===== config.mk =====
export PLATFORM = asap7
export DESIGN_NAME = apb_req_arbiter
export DESIGN_NICKNAME = d
export VERILOG_FILES = /design/src/rtl/apb_req_arbiter_pkg.sv /design/src/rtl/apb_req_arbiter_rr_grant.sv /design/src/rtl/apb_req_arbiter.sv
export SDC_FILE = /design/constraint.sdc
export NUM_CORES = 1
export LEC_CHECK = 0
export ABC_AREA = 1
export ABC_CLOCK_PERIOD_IN_PS = 346
export BUFFER_PORTS_ARGS = -buffer_cell BUFx2_ASAP7_75t_R
export CORE_ASPECT_RATIO = 1.4
export CORE_MARGIN = 2
export CORE_UTILIZATION = 40
export CORNER = BC
export CTS_BUF_LIST = BUFx8_ASAP7_75t_R BUFx16f_ASAP7_75t_R
export CTS_CLUSTER_DIAMETER = 15
export DETAILED_ROUTE_END_ITERATION = 6
export MAX_ROUTING_LAYER = M5
export PLACE_DENSITY = 0.75
export SLEW_MARGIN = 10
export SYNTH_ARGS = -nofsm -noshare
export SYNTH_HDL_FRONTEND = slang
export SYNTH_SLANG_ARGS = --single-unit

===== constraint.sdc =====
# times in ps, capacitances in fF
create_clock -name clk -period 346 [get_ports clk]
set_input_delay 34.6 -clock clk [delete_from_list [all_inputs] [get_ports clk]]
set_output_delay 34.6 -clock clk [all_outputs]
set_load 10 [all_outputs]

===== src/rtl/apb_req_arbiter_pkg.sv =====
// Shared types for the APB request arbiter: default-width bus types, FSM
// states and the latched request record.
package apbArb_package;

  localparam int APB_ADDR_W = 32;
  localparam int APB_DATA_W = 32;

  typedef logic [APB_ADDR_W-1:0] apbAddrSt;
  typedef logic [APB_DATA_W-1:0] apbDataSt;

  typedef enum logic [1:0] {
    IDLE   = 2'd0,
    SETUP  = 2'd1,
    ACCESS = 2'd2,
    RESP   = 2'd3
  } arbState_e;

  typedef struct packed {
    logic     write;
    apbAddrSt addr;
    apbDataSt wdata;
  } arbReq_t;

endpackage


===== src/rtl/apb_req_arbiter_rr_grant.sv =====
// Combinational round-robin search: first set request at or above ptr, with
// wrap, yields a one-hot grant and its index.
module apb_rr_grant #(
  parameter int NUM_REQ = 2,
  localparam int IDX_W  = $clog2(NUM_REQ)
) (
  input  logic [NUM_REQ-1:0] req,
  input  logic [IDX_W-1:0]   ptr,
  output logic [NUM_REQ-1:0] grant,
  output logic [IDX_W-1:0]   grant_idx,
  output logic               any_grant
);

  always_comb begin
    int j;
    j         = 0;
    grant     = '0;
    grant_idx = '0;
    any_grant = 1'b0;
    for (int k = 0; k < NUM_REQ; k++) begin
      j = int'(ptr) + k;
      if (j >= NUM_REQ) j = j - NUM_REQ;
      if (!any_grant && req[j]) begin
        any_grant = 1'b1;
        grant[j]  = 1'b1;
        grant_idx = IDX_W'(j);
      end
    end
  end

endmodule


===== src/rtl/apb_req_arbiter.sv =====
// Round-robin arbiter sharing one APB target among NUM_REQ request/response
// masters. Optional ACCESS-phase timeout under `APB_ARB_TIMEOUT_EN.
//
// state  | meaning
// IDLE   | search for a requester, zero-wait accept, latch payload
// SETUP  | psel=1, penable=0
// ACCESS | psel=1, penable=1, wait for pready (or timeout)
// RESP   | one-cycle rsp_valid pulse to the granted requester
module apb_req_arbiter
  import apbArb_package::*;
#(
  parameter int NUM_REQ        = 2,
  parameter int ADDR_W         = 32,
  parameter int DATA_W         = 32,
  parameter int TIMEOUT_CYCLES = 256
) (
  input  logic                      clk,
  input  logic                      rst_n,
  input  logic [NUM_REQ-1:0]        req_valid,
  output logic [NUM_REQ-1:0]        req_ready,
  input  logic [NUM_REQ-1:0]        req_write,
  input  logic [NUM_REQ*ADDR_W-1:0] req_addr,
  input  logic [NUM_REQ*DATA_W-1:0] req_wdata,
  output logic [NUM_REQ-1:0]        rsp_valid,
  output logic [DATA_W-1:0]         rsp_rdata,
  output logic                      rsp_err,
  output logic [ADDR_W-1:0]         apb_paddr,
  output logic                      apb_psel,
  output logic                      apb_penable,
  output logic                      apb_pwrite,
  output logic [DATA_W-1:0]         apb_pwdata,
  input  logic                      apb_pready,
  input  logic [DATA_W-1:0]         apb_prdata,
  input  logic                      apb_pslverr
);

  localparam int IDX_W = $clog2(NUM_REQ);

  if (NUM_REQ < 2 || NUM_REQ > 8) begin : g_bad_num_req
    $error("apb_req_arbiter: NUM_REQ must be 2..8");
  end
  if (TIMEOUT_CYCLES < 2) begin : g_bad_timeout
    $error("apb_req_arbiter: TIMEOUT_CYCLES must be >= 2");
  end

  arbState_e          state, state_nxt;
  logic [IDX_W-1:0]   ptr, gnt_idx, sel_idx;
  logic [NUM_REQ-1:0] sel_onehot;
  logic               any_sel;
  logic               accept, capture, timeout_hit;
  logic               wr_q, err_q;
  logic [ADDR_W-1:0]  addr_q;
  logic [DATA_W-1:0]  wdata_q, rdata_q;

  apb_rr_grant #(.NUM_REQ(NUM_REQ)) u_grant (
    .req       (req_valid),
    .ptr       (ptr),
    .grant     (sel_onehot),
    .grant_idx (sel_idx),
    .any_grant (any_sel)
  );

`ifdef APB_ARB_TIMEOUT_EN
  localparam int CNT_W = $clog2(TIMEOUT_CYCLES);
  logic [CNT_W-1:0] to_cnt;

  // Cleared in SETUP so every ACCESS phase starts counting from zero.
  always_ff @(posedge clk or negedge rst_n) begin
    if (!rst_n)                           to_cnt <= '0;
    else if (state == SETUP)              to_cnt <= '0;
    else if (state == ACCESS && !apb_pready) to_cnt <= to_cnt + CNT_W'(1);
  end
`endif

  always_ff @(posedge clk or negedge rst_n) begin
    if (!rst_n) state <= IDLE;
    else        state <= state_nxt;
  end

  always_comb begin
    state_nxt   = state;
    req_ready   = '0;
    rsp_valid   = '0;
    apb_psel    = 1'b0;
    apb_penable = 1'b0;
    accept      = 1'b0;
    capture     = 1'b0;
    timeout_hit = 1'b0;
    case (state)
      IDLE: begin
        if (any_sel && rst_n) begin
          req_ready = sel_onehot;
          accept    = 1'b1;
          state_nxt = SETUP;
        end
      end
      SETUP: begin
        apb_psel  = 1'b1;
        state_nxt = ACCESS;
      end
      ACCESS: begin
        apb_psel    = 1'b1;
        apb_penable = 1'b1;
        if (apb_pready) begin
          capture   = 1'b1;
          state_nxt = RESP;
        end
`ifdef APB_ARB_TIMEOUT_EN
        else if (to_cnt == CNT_W'(TIMEOUT_CYCLES - 1)) begin
          timeout_hit = 1'b1;
          state_nxt   = RESP;
        end
`endif
      end
      RESP: begin
        rsp_valid = NUM_REQ'(1) << gnt_idx;
        state_nxt = IDLE;
      end
      default: state_nxt = IDLE;
    endcase
  end

  always_ff @(posedge clk or negedge rst_n) begin
    if (!rst_n) begin
      ptr     <= '0;
      gnt_idx <= '0;
      wr_q    <= 1'b0;
      addr_q  <= '0;
      wdata_q <= '0;
      rdata_q <= '0;
      err_q   <= 1'b0;
    end else begin
      if (accept) begin
        ptr     <= (sel_idx == IDX_W'(NUM_REQ - 1)) ? '0 : sel_idx + IDX_W'(1);
        gnt_idx <= sel_idx;
        wr_q    <= req_write[sel_idx];
        addr_q  <= req_addr[int'(sel_idx)*ADDR_W +: ADDR_W];
        wdata_q <= req_wdata[int'(sel_idx)*DATA_W +: DATA_W];
      end
      if (capture) begin
        rdata_q <= wr_q ? '0 : apb_prdata;
        err_q   <= apb_pslverr;
      end else if (timeout_hit) begin
        rdata_q <= '0;
        err_q   <= 1'b1;
      end
    end
  end

  // Payload registers hold from SETUP through the last ACCESS cycle.
  assign apb_paddr  = addr_q;
  assign apb_pwrite = wr_q;
  assign apb_pwdata = wdata_q;
  assign rsp_rdata  = (state == RESP) ? rdata_q : '0;
  assign rsp_err    = (state == RESP) ? err_q : 1'b0;

endmodule

After elaboration in Yosys (flattened, before gate mapping):

Cells that the tools add are included.

* flip-flop bits (word level): 102
* input bits: 168
* output and inout bits: 104
* logic and storage cells: 74

* add/sub/neg operators: 4
* order comparisons: 7
* eq/ne operators: 5
* shift operators: 3
* mux-type cells: 38
* bitwise logic cells: 1
* reduce and logical (&&, ||, !) cells: 8

Operators with widths (count)
* 32-bit two-way mux: 5
* 64-bit by 7-bit indexed part select with 32-bit output: 2
* 32-bit by 1-bit greater-or-equal comparator with 1-bit output, second input constant: 2
* 32-bit by 3-bit less-than comparator with 1-bit output, second input constant: 2
* 32-bit by 3-bit greater-or-equal comparator with 1-bit output, second input constant: 1
* 32-bit by 3-bit subtractor with 32-bit output, second input constant: 1
* 1-bit two-way mux: 23
* 2-bit two-way mux: 7
* 2-bit case mux with 4 select lines: 1
* 2-bit equality test, second input constant: 2
* 1-bit logical AND: 4
* 2-bit != test, second input constant: 2
* 1-bit by 2-bit subtractor with 3-bit output, second input constant: 1
* 1-bit by 1-bit adder with 2-bit output, second input constant: 1
* 1-bit demux with 1-bit select: 2
* 2-bit by 1-bit equality test with 1-bit output, second input constant: 1
* 1-bit by 2-bit greater-or-equal comparator with 1-bit output, second input constant: 1
* 2-bit logical NOT: 1
* 1-bit by 2-bit less-than comparator with 1-bit output, second input constant: 1
* 2-bit bitwise OR: 1
* 2-bit AND reduction: 1
* 2-bit OR reduction: 1
* 1-bit by 1-bit left shift with 2-bit output, first input constant: 1
* 1-bit adder, second input constant: 1
* 1-bit logical NOT: 1

Longest topological paths before layout:

Gate-level depths: netlist of run 1.

* depth in word-level cells: 12
* mapped depth: 8
* depth with buffers taken out: 5

Hierarchy:

A second synthesis of run 1 with hierarchy kept.

* cells, all modules: 845
* area total of the unflattened synthesis: 102.147 um2

Modules (own cells, without submodules)
* apb_req_arbiter: instances 1, cells each 838, area an instance 101.593 um2, seq. area each 38.666 um2
* apb_rr_grant: instances 1, cells each 7, area an instance 0.554 um2, seq. area each 0.000 um2

Least setup slack after synthesis of run 1:

No wires, ideal clock.

* kind: register -> register
* start point: register state[0]
* end point: register err_q
* arrival time: 186.4 ps
* setup slack: 144.9 ps
* cell stages (with the launch flop): 6
* buffers on the path: 1
* clock period less this slack: 201.1 ps
* cell sequence: DFFASRHQNx1 > INVx2 > NOR2x1 > NAND2x1 > BUFx2 > OA21x2

* cells in the longest elaborated chain, start to end: 2

Ends and longest elaborated chain
* start, declared: line apb_req_arbiter.sv:46 `arbState_e state, state_nxt;`
* start signal, assigned: line apb_req_arbiter.sv:77 `else state <= state_nxt;`
* 2-bit equality test: line apb_req_arbiter.sv:89 `case (state)`
* 1-bit two-way mux: line apb_req_arbiter.sv:89
* end signal, assigned: line apb_req_arbiter.sv:142 `err_q <= apb_pslverr;`
* end, declared: line apb_req_arbiter.sv:51 `logic wr_q, err_q;`

No other way between the ends.
A chain may end at the register's enable or synchronous reset.

Final worst setup path of run 1:

* start point: register state[1]
* end point: output port rsp_rdata[22]

* cells in the longest elaborated chain, start to end: 2

Ends and longest elaborated chain
* 2-bit equality test: line apb_req_arbiter.sv:154 `assign rsp_rdata = (state == RESP) ? rdata_q : '0;`
* 32-bit two-way mux: line apb_req_arbiter.sv:154
* end, declared: line apb_req_arbiter.sv:25 `output logic [DATA_W-1:0] rsp_rdata,`

No other way between the ends.

==> flow_metrics.py, run 1 <==
metrics = {
    "drt": {
        "drc_errors": 0,
        "drt-m2-wl_um": 987,
        "antenna_left": 0,
        "routed-via-count": 8345,
        "dr.first_iter.drc_count": 142,
        "via_per_inst": 6.177,
        "detail_route.first_pass.iterations": 4,
        "routed-wl-m3_um": 1223,
        "m4_length_um": 422,
        "detail_route.wl_per_cell_um": 2.095,
        "routed_wirelength_um": 2831,
    },
    "die": {
        "vertical_die_dimension_um": 23.31,
        "dieArea_sq_um": 414.6,
        "die_x_um": 17.79,
        "placement_rows": 70,
        "pin_count": 272,
        "core_sq_um": 259.2,
        "initial_core_util_pct": 41.09,
    },
    "grt": {
        "first_global_vias": 8090,
        "wire_length_of_the_first_global_routing_pass_um": 4351,
        "gr-total-overflow": 0,
        "grtUsagem2_pct": 16.85,
        "top_usage_layer": "M2",
        "grt.m4_usage_pct": 5.196,
        "grt.m3_usage_pct": 15.15,
        "total_track_usage_pct": 10.73,
        "grt_start_max_net_pins": 103,
    },
    "place": {
        "dp_hpwl_um": 2144,
        "gp_routability_congestion": 0.6118,
        "placement.io_buffers": 271,
        "numPlacedInstances": 1337,
    },
    "sta": {
        "timing.final.setup_violations": 0,
        "unrepaired_setup_endpoints_after_global_routing": "false",
        "worst_pin_slew_ps": 223.4,
        "timing.slew.headroom_pct": 30.20,
        "finalHoldViolCount": 0,
        "finalCriticalPeriod_ps": 245.9,
        "timing.final.crit_share_pct": 71.08,
        "fin_tns_setup_ps": 0,
        "final-max-slew-violation-count": 0,
        "finClkSkew_ps": 3.299,
        "timing.fmax_mhz": 4066,
    },
    "layout": {
        "area_growth_pct": 25.37,
        "mostFrequentLayoutCells": "BUFx2_ASAP7_75t_R, INVx1_ASAP7_75t_R, NAND2x1_ASAP7_75t_R, DFFASRHQNx1_ASAP7_75t_R, TIEHIx1_ASAP7_75t_R",
        "num_antenna_cells": 0,
        "layoutNonFillerInstCount": 1351,
        "final_nets": 1376,
        "most_common_cell_after_layout_fill_and_taps_aside": "BUFx2_ASAP7_75t_R",
        "final_layout_size_suffix_gt1_share_pct": 25.43,
    },
    "setup_path": {
        "critical_path.cell_chain": "INVx1 -> BUFx3 -> AND3x1 -> BUFx2",
        "worst-path-buf-inv": 3,
        "cpLargestDelayFamily": "buffers and inverters",
        "slowest_delay_ps": 59,
        "crit_arrival_ps": 211,
        "timing.critical_path.slowest_stage_cell": "DFFASRHQNx1_ASAP7_75t_R",
        "worstSetupPathType": "reg -> out",
        "worst_ep_required_time_ps": 311,
        "crit_path_start_kind": "flip-flop",
        "critPathCaptureType": "output pin",
        "path_max_fanout": 35,
    },
    "outcome": {
        "status": "finished clean",
    },
    "clocking": {
        "cts_tree": "done",
        "worst_skew_pair_latency_ps": 43,
        "cts.sink_count": 102,
        "clk_pin_slew_ps": 16,
        "cts_root_buf": "BUFx8_ASAP7_75t_R",
        "cts_htree_levels": 3,
        "setup_fix_bufs_post_cts": 0,
        "cts_resized": 0,
        "cts_inserted_buffers": 9,
        "holdBufCountCts": 0,
        "ctsLongestPathBuffers": 2,
    },
    "pwr": {
        "leakage_power_total_nw": 58.76,
        "vdd_drop_max_uv": 6206,
        "power.density_nw_per_um2": 22330,
    },
    "yosys": {
        "synthDistinctLibCells": 18,
        "synth_cells": 878,
        "synthesis.area_per_instance_sq_um": 0.1213,
        "yosysWarnings": 1,
        "synth-seq-area-share_pct": 36.30,
        "ys_ff_latch": 102,
        "post_synth_instance_area_sq_um": 106.5,
    },
    "run": {
        "drv_cap": 0,
    },
    "min_path": {
        "timing.hold.worst.class": "in -> reg",
    },
}
==> report_power, final <==
group | internal (W) | switching, W
clock network | 0.000158 | 0.000147
logic | 0.000522 | 0.00138
registers | 0.000699 | 0.0000691
==> final cells by class <==
| type | count | area [sq um] |
|---|---|---|
| inverter | 236 | 10.37 |
| tap | 140 | 4.082 |
| timing repair buffer | 285 | 21.62 |
| fill | 1468 | 125.7 |
| clock inverter | 2 | 0.1021 |
| sequential | 102 | 38.67 |
| tie | 102 | 4.461 |
| multi-input combinational | 472 | 52.12 |
| clock buffer | 12 | 2.100 |
==> synth_stat cells <==
cell type / instances / area [sq um]
NOR2x2_ASAP7_75t_R: 1 / 0.1458
INVx1_ASAP7_75t_R: 234 / 10.24
AOI211x1_ASAP7_75t_R: 65 / 11.37
AOI21x1_ASAP7_75t_R: 65 / 7.582
BUFx4f_ASAP7_75t_R: 5 / 0.5832
NAND2x1_ASAP7_75t_R: 201 / 17.58
DFFASRHQNx1_ASAP7_75t_R: 102 / 38.67
BUFx3_ASAP7_75t_R: 3 / 0.2624
BUFx2_ASAP7_75t_R: 55 / 4.010
OAI21x1_ASAP7_75t_R: 100 / 11.66
INVx2_ASAP7_75t_R: 2 / 0.1166
XOR2x2_ASAP7_75t_R: 2 / 0.3208
BUFx6f_ASAP7_75t_R: 4 / 0.5832
TIEHIx1_ASAP7_75t_R: 1 / 0.04374
AND3x1_ASAP7_75t_R: 35 / 3.062
OA21x2_ASAP7_75t_R: 1 / 0.1021
NOR2x1_ASAP7_75t_R: 1 / 0.08748
AND2x2_ASAP7_75t_R: 1 / 0.08748
==> cell families (layout without fill, tap and decap cells) <==
logic type      count (synthesis)  in the layout  synth area share (%)
buf+inv                       303            535                 14.83
flops                         102            102                 36.30
xor+xnor                        2              2                0.3012
other cells                     1            102               0.04107
compound gates                231            231                 28.84
simple gates                  239            239                 19.69
==> metal layers <==
| metal | up-vias | share of wire (%) |
|---|---|---|
| M1 | 3220 | - |
| M2 | 4370 | 35 |
| M3 | 615 | 43 |
| M4 | 140 | 15 |
| M5 | 0 | 7.0 |
| M6 | 0 | 0 |
| M7 | - | 0 |
==> final timing paths <==
path / startpoint / end / slack, ps / cells after the start
max: state[1] / rsp_rdata[22] / 100 / 4
min: apb_prdata[0] / rdata_q[0] / 2 / 3
max reg2reg: state[1] / apb_paddr[9] / 106 / 5
min reg2reg: gnt_idx / gnt_idx / 47 / 1
max in group asynchronous: rst_n / rdata_q[27] / 272 / 2
min in group asynchronous: rst_n / apb_pwdata[27] / 16 / 2
==> through the flow <==
stage                     total power, W  utilization, %  worst slack [ps]  hold slack, ps  instance area (sq um)
after floorplan                 0.002353               -             144.9           17.70                  110.9
after CTS                       0.002999           51.51             102.4           1.736                  133.5
after global placement          0.002680           50.66             99.74           45.67                  131.3
final                           0.002981           51.51             100.1           2.206                  133.5
after global routing            0.003083           51.51             94.76          0.5644                  133.5
after detailed placement        0.002690           50.66             99.04           46.24                  131.3
==> state kept, by name (all words and copies together), names as in the netlist <==
register,count
ptr,1
apb_paddr,32
err_q,1
apb_pwdata,32
state,2
apb_pwrite,1
rdata_q,32
gnt_idx,1
==> tightest hold or removal path, stage by stage <==
cell                 delay [ps]
BUFx2_ASAP7_75t_R            11
NAND2x1_ASAP7_75t_R           7
OAI21x1_ASAP7_75t_R           7
Power figures use the tool's default switching activity.
==> run 2: changes to the inputs <==
--- a/config.mk
+++ b/config.mk
@@ -6,7 +6,7 @@
 export NUM_CORES = 1
 export LEC_CHECK = 0
 export ABC_AREA = 1
-export ABC_CLOCK_PERIOD_IN_PS = 346
+export ABC_CLOCK_PERIOD_IN_PS = 240
 export BUFFER_PORTS_ARGS = -buffer_cell BUFx2_ASAP7_75t_R
 export CORE_ASPECT_RATIO = 1.4
 export CORE_MARGIN = 2
==> constraint.sdc (replaced) <==
# times in ps, capacitances in fF
create_clock -name clk -period 240 [get_ports clk]
set_input_delay 24 -clock clk [delete_from_list [all_inputs] [get_ports clk]]
set_output_delay 24 -clock clk [all_outputs]
set_load 10 [all_outputs]
==> run 2 against run 1 <==
  * The flow now finishes with violations (negative hold slack)
  * Global-route usage increased by 0.053 points
  * Register-to-register slack got worse by 69 ps
  * Combinational power rose by 45%
  * Clock-buffer cell count fell by 1
  * Core utilization is 1.0 points higher
  * Via count is 1.6% higher
  * Power increased by 44%
  * Die area unchanged
  * Critical endpoint is now rsp_rdata[31]
==> flow_metrics.py, run 2 (synthesized netlist as in run 1, its figures left out) <==
metrics = {
    "die": {
        "initial_core_util_pct": 41.09,
        "core_sq_um": 259.2,
        "vertical_die_dimension_um": 23.31,
        "die_x_um": 17.79,
        "dieArea_sq_um": 414.6,
        "placement_rows": 70,
        "pin_count": 272,
    },
    "place": {
        "dp_hpwl_um": 2177,
        "numPlacedInstances": 1340,
        "postPlaceCellArea_sq_um": 131.5,
        "place_ws_ps": 51.71,
        "placement.io_buffers": 271,
        "gp_routability_congestion": 0.6100,
    },
    "pwr": {
        "vdd_drop_max_uv": 10700,
        "cellInternalPower_w": 0.001979,
        "power.density_nw_per_um2": 31580,
        "clock_power_share_pct": 10.1,
        "leakage_power_total_nw": 60.21,
        "power.share.switching_pct": 53.99,
        "power.net_switching_w": 0.002322,
        "report.power.total_w": 0.004301,
        "share_comb_of_total_power_pct": 64.2,
        "share_seq_of_total_power_pct": 25.8,
    },
    "clocking": {
        "cts.sink_count": 102,
        "ctsLongestPathBuffers": 2,
        "worst_skew_pair_latency_ps": 44,
        "cts_htree_levels": 3,
        "clk_pin_slew_ps": 16,
        "cts_root_buf": "BUFx8_ASAP7_75t_R",
        "cts_inserted_buffers": 9,
        "cts_tree": "done",
    },
    "outcome": {
        "failed_checks": "negative hold slack",
        "status": "complete, but fails checks",
    },
    "drt": {
        "detail_route.first_pass.iterations": 2,
        "via_per_inst": 6.101,
        "routed_wirelength_um": 2864,
        "dr.first_iter.drc_count": 121,
        "antenna_left": 0,
        "detail_route.wl_per_cell_um": 2.060,
        "routed-via-count": 8481,
        "drc_errors": 0,
    },
    "setup_path": {
        "crit_arrival_ps": 214,
        "worst_ep_required_time_ps": 216,
        "worstReg2RegEnd": "apb_pwdata[24]",
        "setup.reg_to_reg.worst_slack_ps": 36,
        "crit_path_start_kind": "flip-flop",
        "path_max_fanout": 35,
        "timing.critical_path.slowest_stage_cell": "DFFASRHQNx1_ASAP7_75t_R",
        "worstSetupPathType": "reg -> out",
        "slowest_delay_ps": 56,
        "timing.reg2reg.worst_path_depth": 5,
        "critPathCaptureType": "output pin",
        "critical_path.cell_chain": "INVx2 -> BUFx4 -> AND3x1 -> BUFx2",
        "critical_r2r_launch": "state[1]",
    },
    "sta": {
        "timing.hold.ws_ps": -1.354,
        "finalCriticalPeriod_ps": 237.6,
        "timing.final.crit_share_pct": 98.98,
        "unrepaired_setup_endpoints_after_global_routing": "false",
        "worst_slack_ps": 2.445,
        "finClkSkew_ps": 3.712,
        "timing.fmax_mhz": 4210,
        "timing.final.setup_violations": 0,
        "final-max-slew-violation-count": 0,
        "finalHoldViolCount": 1,
        "timing.slew.headroom_pct": 33.56,
        "worst_pin_slew_ps": 212.6,
        "fin_tns_setup_ps": 0,
    },
    "layout": {
        "final_nets": 1413,
        "num_antenna_cells": 0,
        "nFillCells": 1394,
        "area_growth_pct": 27.87,
        "mostFrequentLayoutCells": "BUFx2_ASAP7_75t_R, INVx1_ASAP7_75t_R, NAND2x1_ASAP7_75t_R, DFFASRHQNx1_ASAP7_75t_R, TIEHIx1_ASAP7_75t_R",
        "layoutNonFillerInstCount": 1390,
        "final_layout_size_suffix_gt1_share_pct": 27.76,
        "most_common_cell_after_layout_fill_and_taps_aside": "BUFx2_ASAP7_75t_R",
        "postLayoutCellArea_sq_um": 136.2,
    },
    "min_path": {
        "timing.hold.worst.class": "in -> async",
    },
    "grt": {
        "wire_length_of_the_first_global_routing_pass_um": 4380,
        "total_track_usage_pct": 10.79,
        "grt_start_max_net_pins": 103,
        "gr-total-overflow": 0,
        "first_global_vias": 8171,
    },
    "run": {
        "drv_cap": 0,
    },
}
-- run 2: cell type report --
type                    count  area, sq um  area share [%]
clock buffers              11        1.925           1.413
clock inverters             5       0.2916          0.2141
inverters                 236        10.37           7.612
multi-input cells         472        52.12           38.27
flip-flops and latches    102        38.67           28.39
well taps                 140        4.082           2.998
tie cells                 102        4.461           3.276
repair buffers            322        24.28           17.82
-- run 2: routing by layer --
| metal | share of wire [%] | up-vias | wire [um] | global-route usage, % |
|---|---|---|---|---|
| M4 | 14 | 128 | 409 | 4.684 |
| M7 | 0 | - | 0 | - |
| M3 | 44 | 569 | 1251 | 15.43 |
| M5 | 6.7 | 0 | 193 | 3.378 |
| M2 | 35 | 4488 | 1010 | 17.35 |
| M6 | 0 | 0 | 0 | - |
| M1 | - | 3296 | - | - |
-- run 2: worst max-delay path by stage --
| stage | from | end | slack [ps] | cells after the start |
|---|---|---|---|---|
| 2_1_floorplan | state[0] | err_q | 39 | 5 |
| 3_3_place_gp | state[1] | apb_pwdata[21] | 55 | 6 |
| 3_5_place_dp | state[1] | apb_pwdata[19] | 52 | 6 |
| 4_1_cts | state[0] | rsp_rdata[31] | 8 | 4 |
| 5_1_grt | state[0] | rsp_rdata[15] | 0.2 | 4 |
| 6_report | state[0] | rsp_rdata[31] | 2 | 4 |
-- run 2: through the flow --
stage | util, % | hold slack (ps)
after floorplan | - | 7.097
after global placement | 50.71 | 39.13
after detailed placement | 50.71 | 39.22
after CTS | 52.50 | 2.327
after global routing | 52.54 | 0.4272
final | 52.54 | -1.354
-- run 2: worst max-delay path, delay by kind of cell, from the launching register on --
kind	cells	cell delay, ps
buffers and inverters	3	72
AND/OR/NAND/NOR	1	27
flip-flops	1	56
-- run 2: what timing repair did --
| item | in CTS | in global routing |
|---|---|---|
| setup buffers | 0 | 1 |
| endpoints found under the setup margin | 0 | 10 |
| hold buffers | 33 | 0 |
| gates resized for setup | 0 | 1 |
| hold endpoints to repair | 33 | 0 |
-- run 2: power by group through the flow --
stage / registers (W) / clock network (W) / logic, W
finish: 0.00111 / 0.000433 / 0.00276
global route: 0.00112 / 0.000459 / 0.00287
CTS: 0.00111 / 0.000445 / 0.00276
detailed placement: 0.00113 / 0 / 0.00275
global placement: 0.00112 / 0 / 0.00273
floorplan: 0.00111 / 0 / 0.00228
==> run 3: changes to the inputs <==
--- a/config.mk
+++ b/config.mk
@@ -9,7 +9,7 @@
 export ABC_CLOCK_PERIOD_IN_PS = 240
 export BUFFER_PORTS_ARGS = -buffer_cell BUFx2_ASAP7_75t_R
 export CORE_ASPECT_RATIO = 1.4
-export CORE_MARGIN = 2
+export CORE_MARGIN = 1
 export CORE_UTILIZATION = 40
 export CORNER = BC
 export CTS_BUF_LIST = BUFx8_ASAP7_75t_R BUFx16f_ASAP7_75t_R
==> run 3 against run 2 <==
  * Maximum frequency increased by 2.3%
  * Clock power decreased by 4%
  * Largest power group unchanged
  * The run now ends clean
  * Routed wire length decreased by 9.6%
  * Non-clock buffer count increased by 6
  * Worst hold slack improved by 4.9 ps
  * Clock skew decreased by 1.1 ps
  * Sequential power about the same
  * Global-route usage increased by 1.5 points
  * Die area decreased by 19%
  * Setup slack improved by 5.3 ps
  * Sequential cell count unchanged
  * Highest routed layer unchanged
==> flow_metrics.py, run 3 (synthesized netlist as in run 1, its figures left out) <==
metrics = {
    "sta": {
        "final-max-slew-violation-count": 0,
        "finClkSkew_ps": 2.617,
        "fin_tns_setup_ps": 0,
        "finalCriticalPeriod_ps": 232.2,
        "timing.fmax_mhz": 4306,
        "timing.slew.headroom_pct": 58.62,
        "timing.final.crit_share_pct": 96.77,
        "worst_pin_slew_ps": 132.4,
        "finalHoldViolCount": 0,
        "unrepaired_setup_endpoints_after_global_routing": "false",
        "timing.final.setup_violations": 0,
    },
    "setup_path": {
        "timing.critical_path.slowest_stage_cell": "DFFASRHQNx1_ASAP7_75t_R",
        "worst_ep_required_time_ps": 216,
        "worstSetupPathType": "reg -> out",
        "crit_arrival_ps": 208,
        "cpLargestDelayFamily": "buffers and inverters",
        "worst-path-buf-inv": 3,
        "critPathCaptureType": "output pin",
        "critical_path.cell_chain": "INVx1 -> BUFx4 -> AND3x1 -> BUFx2",
        "slowest_delay_ps": 56,
        "crit_path_start_kind": "flip-flop",
        "setup.reg_to_reg.worst_slack_ps": 36,
        "path_max_fanout": 35,
    },
    "grt": {
        "first_global_vias": 8345,
        "wire_length_of_the_first_global_routing_pass_um": 4109,
        "grt.m3_usage_pct": 19.34,
        "top_usage_layer": "M2",
        "total_track_usage_pct": 12.29,
        "grt.m4_usage_pct": 3.761,
        "grt_start_max_net_pins": 102,
        "grtUsagem2_pct": 20.00,
        "gr-total-overflow": 0,
    },
    "drt": {
        "detail_route.first_pass.iterations": 3,
        "routed-wl-m3_um": 1280,
        "routed-via-count": 8379,
        "m4_length_um": 295,
        "drt-m2-wl_um": 887,
        "antenna_left": 0,
        "via_per_inst": 5.994,
        "dr.first_iter.drc_count": 102,
        "routed_wirelength_um": 2590,
        "drc_errors": 0,
        "detail_route.wl_per_cell_um": 1.853,
    },
    "place": {
        "numPlacedInstances": 1345,
        "placement.io_buffers": 271,
        "gp_routability_congestion": 0.5997,
        "dp_hpwl_um": 1912,
    },
    "clocking": {
        "worst_skew_pair_latency_ps": 42,
        "cts.sink_count": 102,
        "cts_inserted_buffers": 9,
        "clk_pin_slew_ps": 16,
        "cts_htree_levels": 3,
        "cts_tree": "done",
        "cts_root_buf": "BUFx8_ASAP7_75t_R",
        "ctsLongestPathBuffers": 2,
    },
    "die": {
        "pin_count": 272,
        "core_sq_um": 262.9,
        "vertical_die_dimension_um": 21.31,
        "die_x_um": 15.79,
        "dieArea_sq_um": 336.4,
        "placement_rows": 71,
        "initial_core_util_pct": 40.51,
    },
    "layout": {
        "num_antenna_cells": 0,
        "area_growth_pct": 28.28,
        "layoutNonFillerInstCount": 1398,
        "most_common_cell_after_layout_fill_and_taps_aside": "BUFx2_ASAP7_75t_R",
        "final_layout_size_suffix_gt1_share_pct": 28.03,
        "nFillCells": 1425,
        "final_nets": 1419,
        "utilization_pct": 51.96,
        "mostFrequentLayoutCells": "BUFx2_ASAP7_75t_R, INVx1_ASAP7_75t_R, NAND2x1_ASAP7_75t_R, DFFASRHQNx1_ASAP7_75t_R, TIEHIx1_ASAP7_75t_R",
    },
    "pwr": {
        "power.density_nw_per_um2": 31320,
        "vdd_drop_max_uv": 10190,
        "leakage_power_total_nw": 60.64,
    },
    "outcome": {
        "status": "finished clean",
    },
    "run": {
        "drv_cap": 0,
    },
    "min_path": {
        "timing.hold.worst.class": "in -> reg",
    },
}
-- run 3: repair_timing --
item / CTS / global route
setup buffers: 0 / 1
setup endpoints to repair: 0 / 7
endpoints found under the hold margin: 34 / 0
hold buffers: 36 / 0
gates resized for setup: 0 / 2
-- run 3: routing by layer --
metal | part of all wire, % | vias to the layer above
M1 | - | 3308
M4 | 11 | 136
M6 | 0 | 0
M3 | 49 | 532
M5 | 4.9 | 0
M7 | 0 | -
M2 | 34 | 4403
-- run 3: area by class of cell --
class	instances	area [sq um]	area share [%]
flip-flops and latches	102	38.67	28.30
clock buffers	10	1.750	1.281
inverters	236	10.37	7.587
well taps	142	4.141	3.031
repair buffers	328	24.77	18.13
tie cells	102	4.461	3.265
multi-input cells	472	52.12	38.15
clock inverters	6	0.3499	0.2561
-- run 3: worst paths after layout --
check | endpoint | startpoint | depth (start not counted)
max in group asynchronous | rdata_q[4] | rst_n | 4
max reg2reg | apb_pwdata[15] | state[1] | 5
min in group asynchronous | apb_paddr[0] | rst_n | 4
min reg2reg | gnt_idx | gnt_idx | 1
min | apb_paddr[0] | req_addr[0] | 5
max | rsp_rdata[26] | state[1] | 4
-- run 3: power by group --
group / internal, W / switching [W]
logic: 0.000761 / 0.00199
clock network: 0.000197 / 0.000219
registers: 0.00101 / 0.0000997
-- run 3: worst min-delay path, delay by kind of cell --
| kind | cells | cell delay [ps] |
|---|---|---|
| AO/OA/AOI/OAI | 2 | 14 |
| AND/OR/NAND/NOR | 1 | 6 |
| buffers and inverters | 2 | 16 |
-- run 3: stage by stage --
step | hold WS (ps) | cell area, sq um | power [W] | worst slack, ps
floorplan | 7.097 | 110.9 | 0.003392 | 38.91
global placement | 26.38 | 131.8 | 0.003852 | 45.69
detailed placement | 25.38 | 131.8 | 0.003869 | 43.07
CTS | 2.231 | 136.5 | 0.004301 | 6.409
global route | 2.866 | 136.6 | 0.004428 | 0.6901
finish | 3.502 | 136.6 | 0.004280 | 7.762
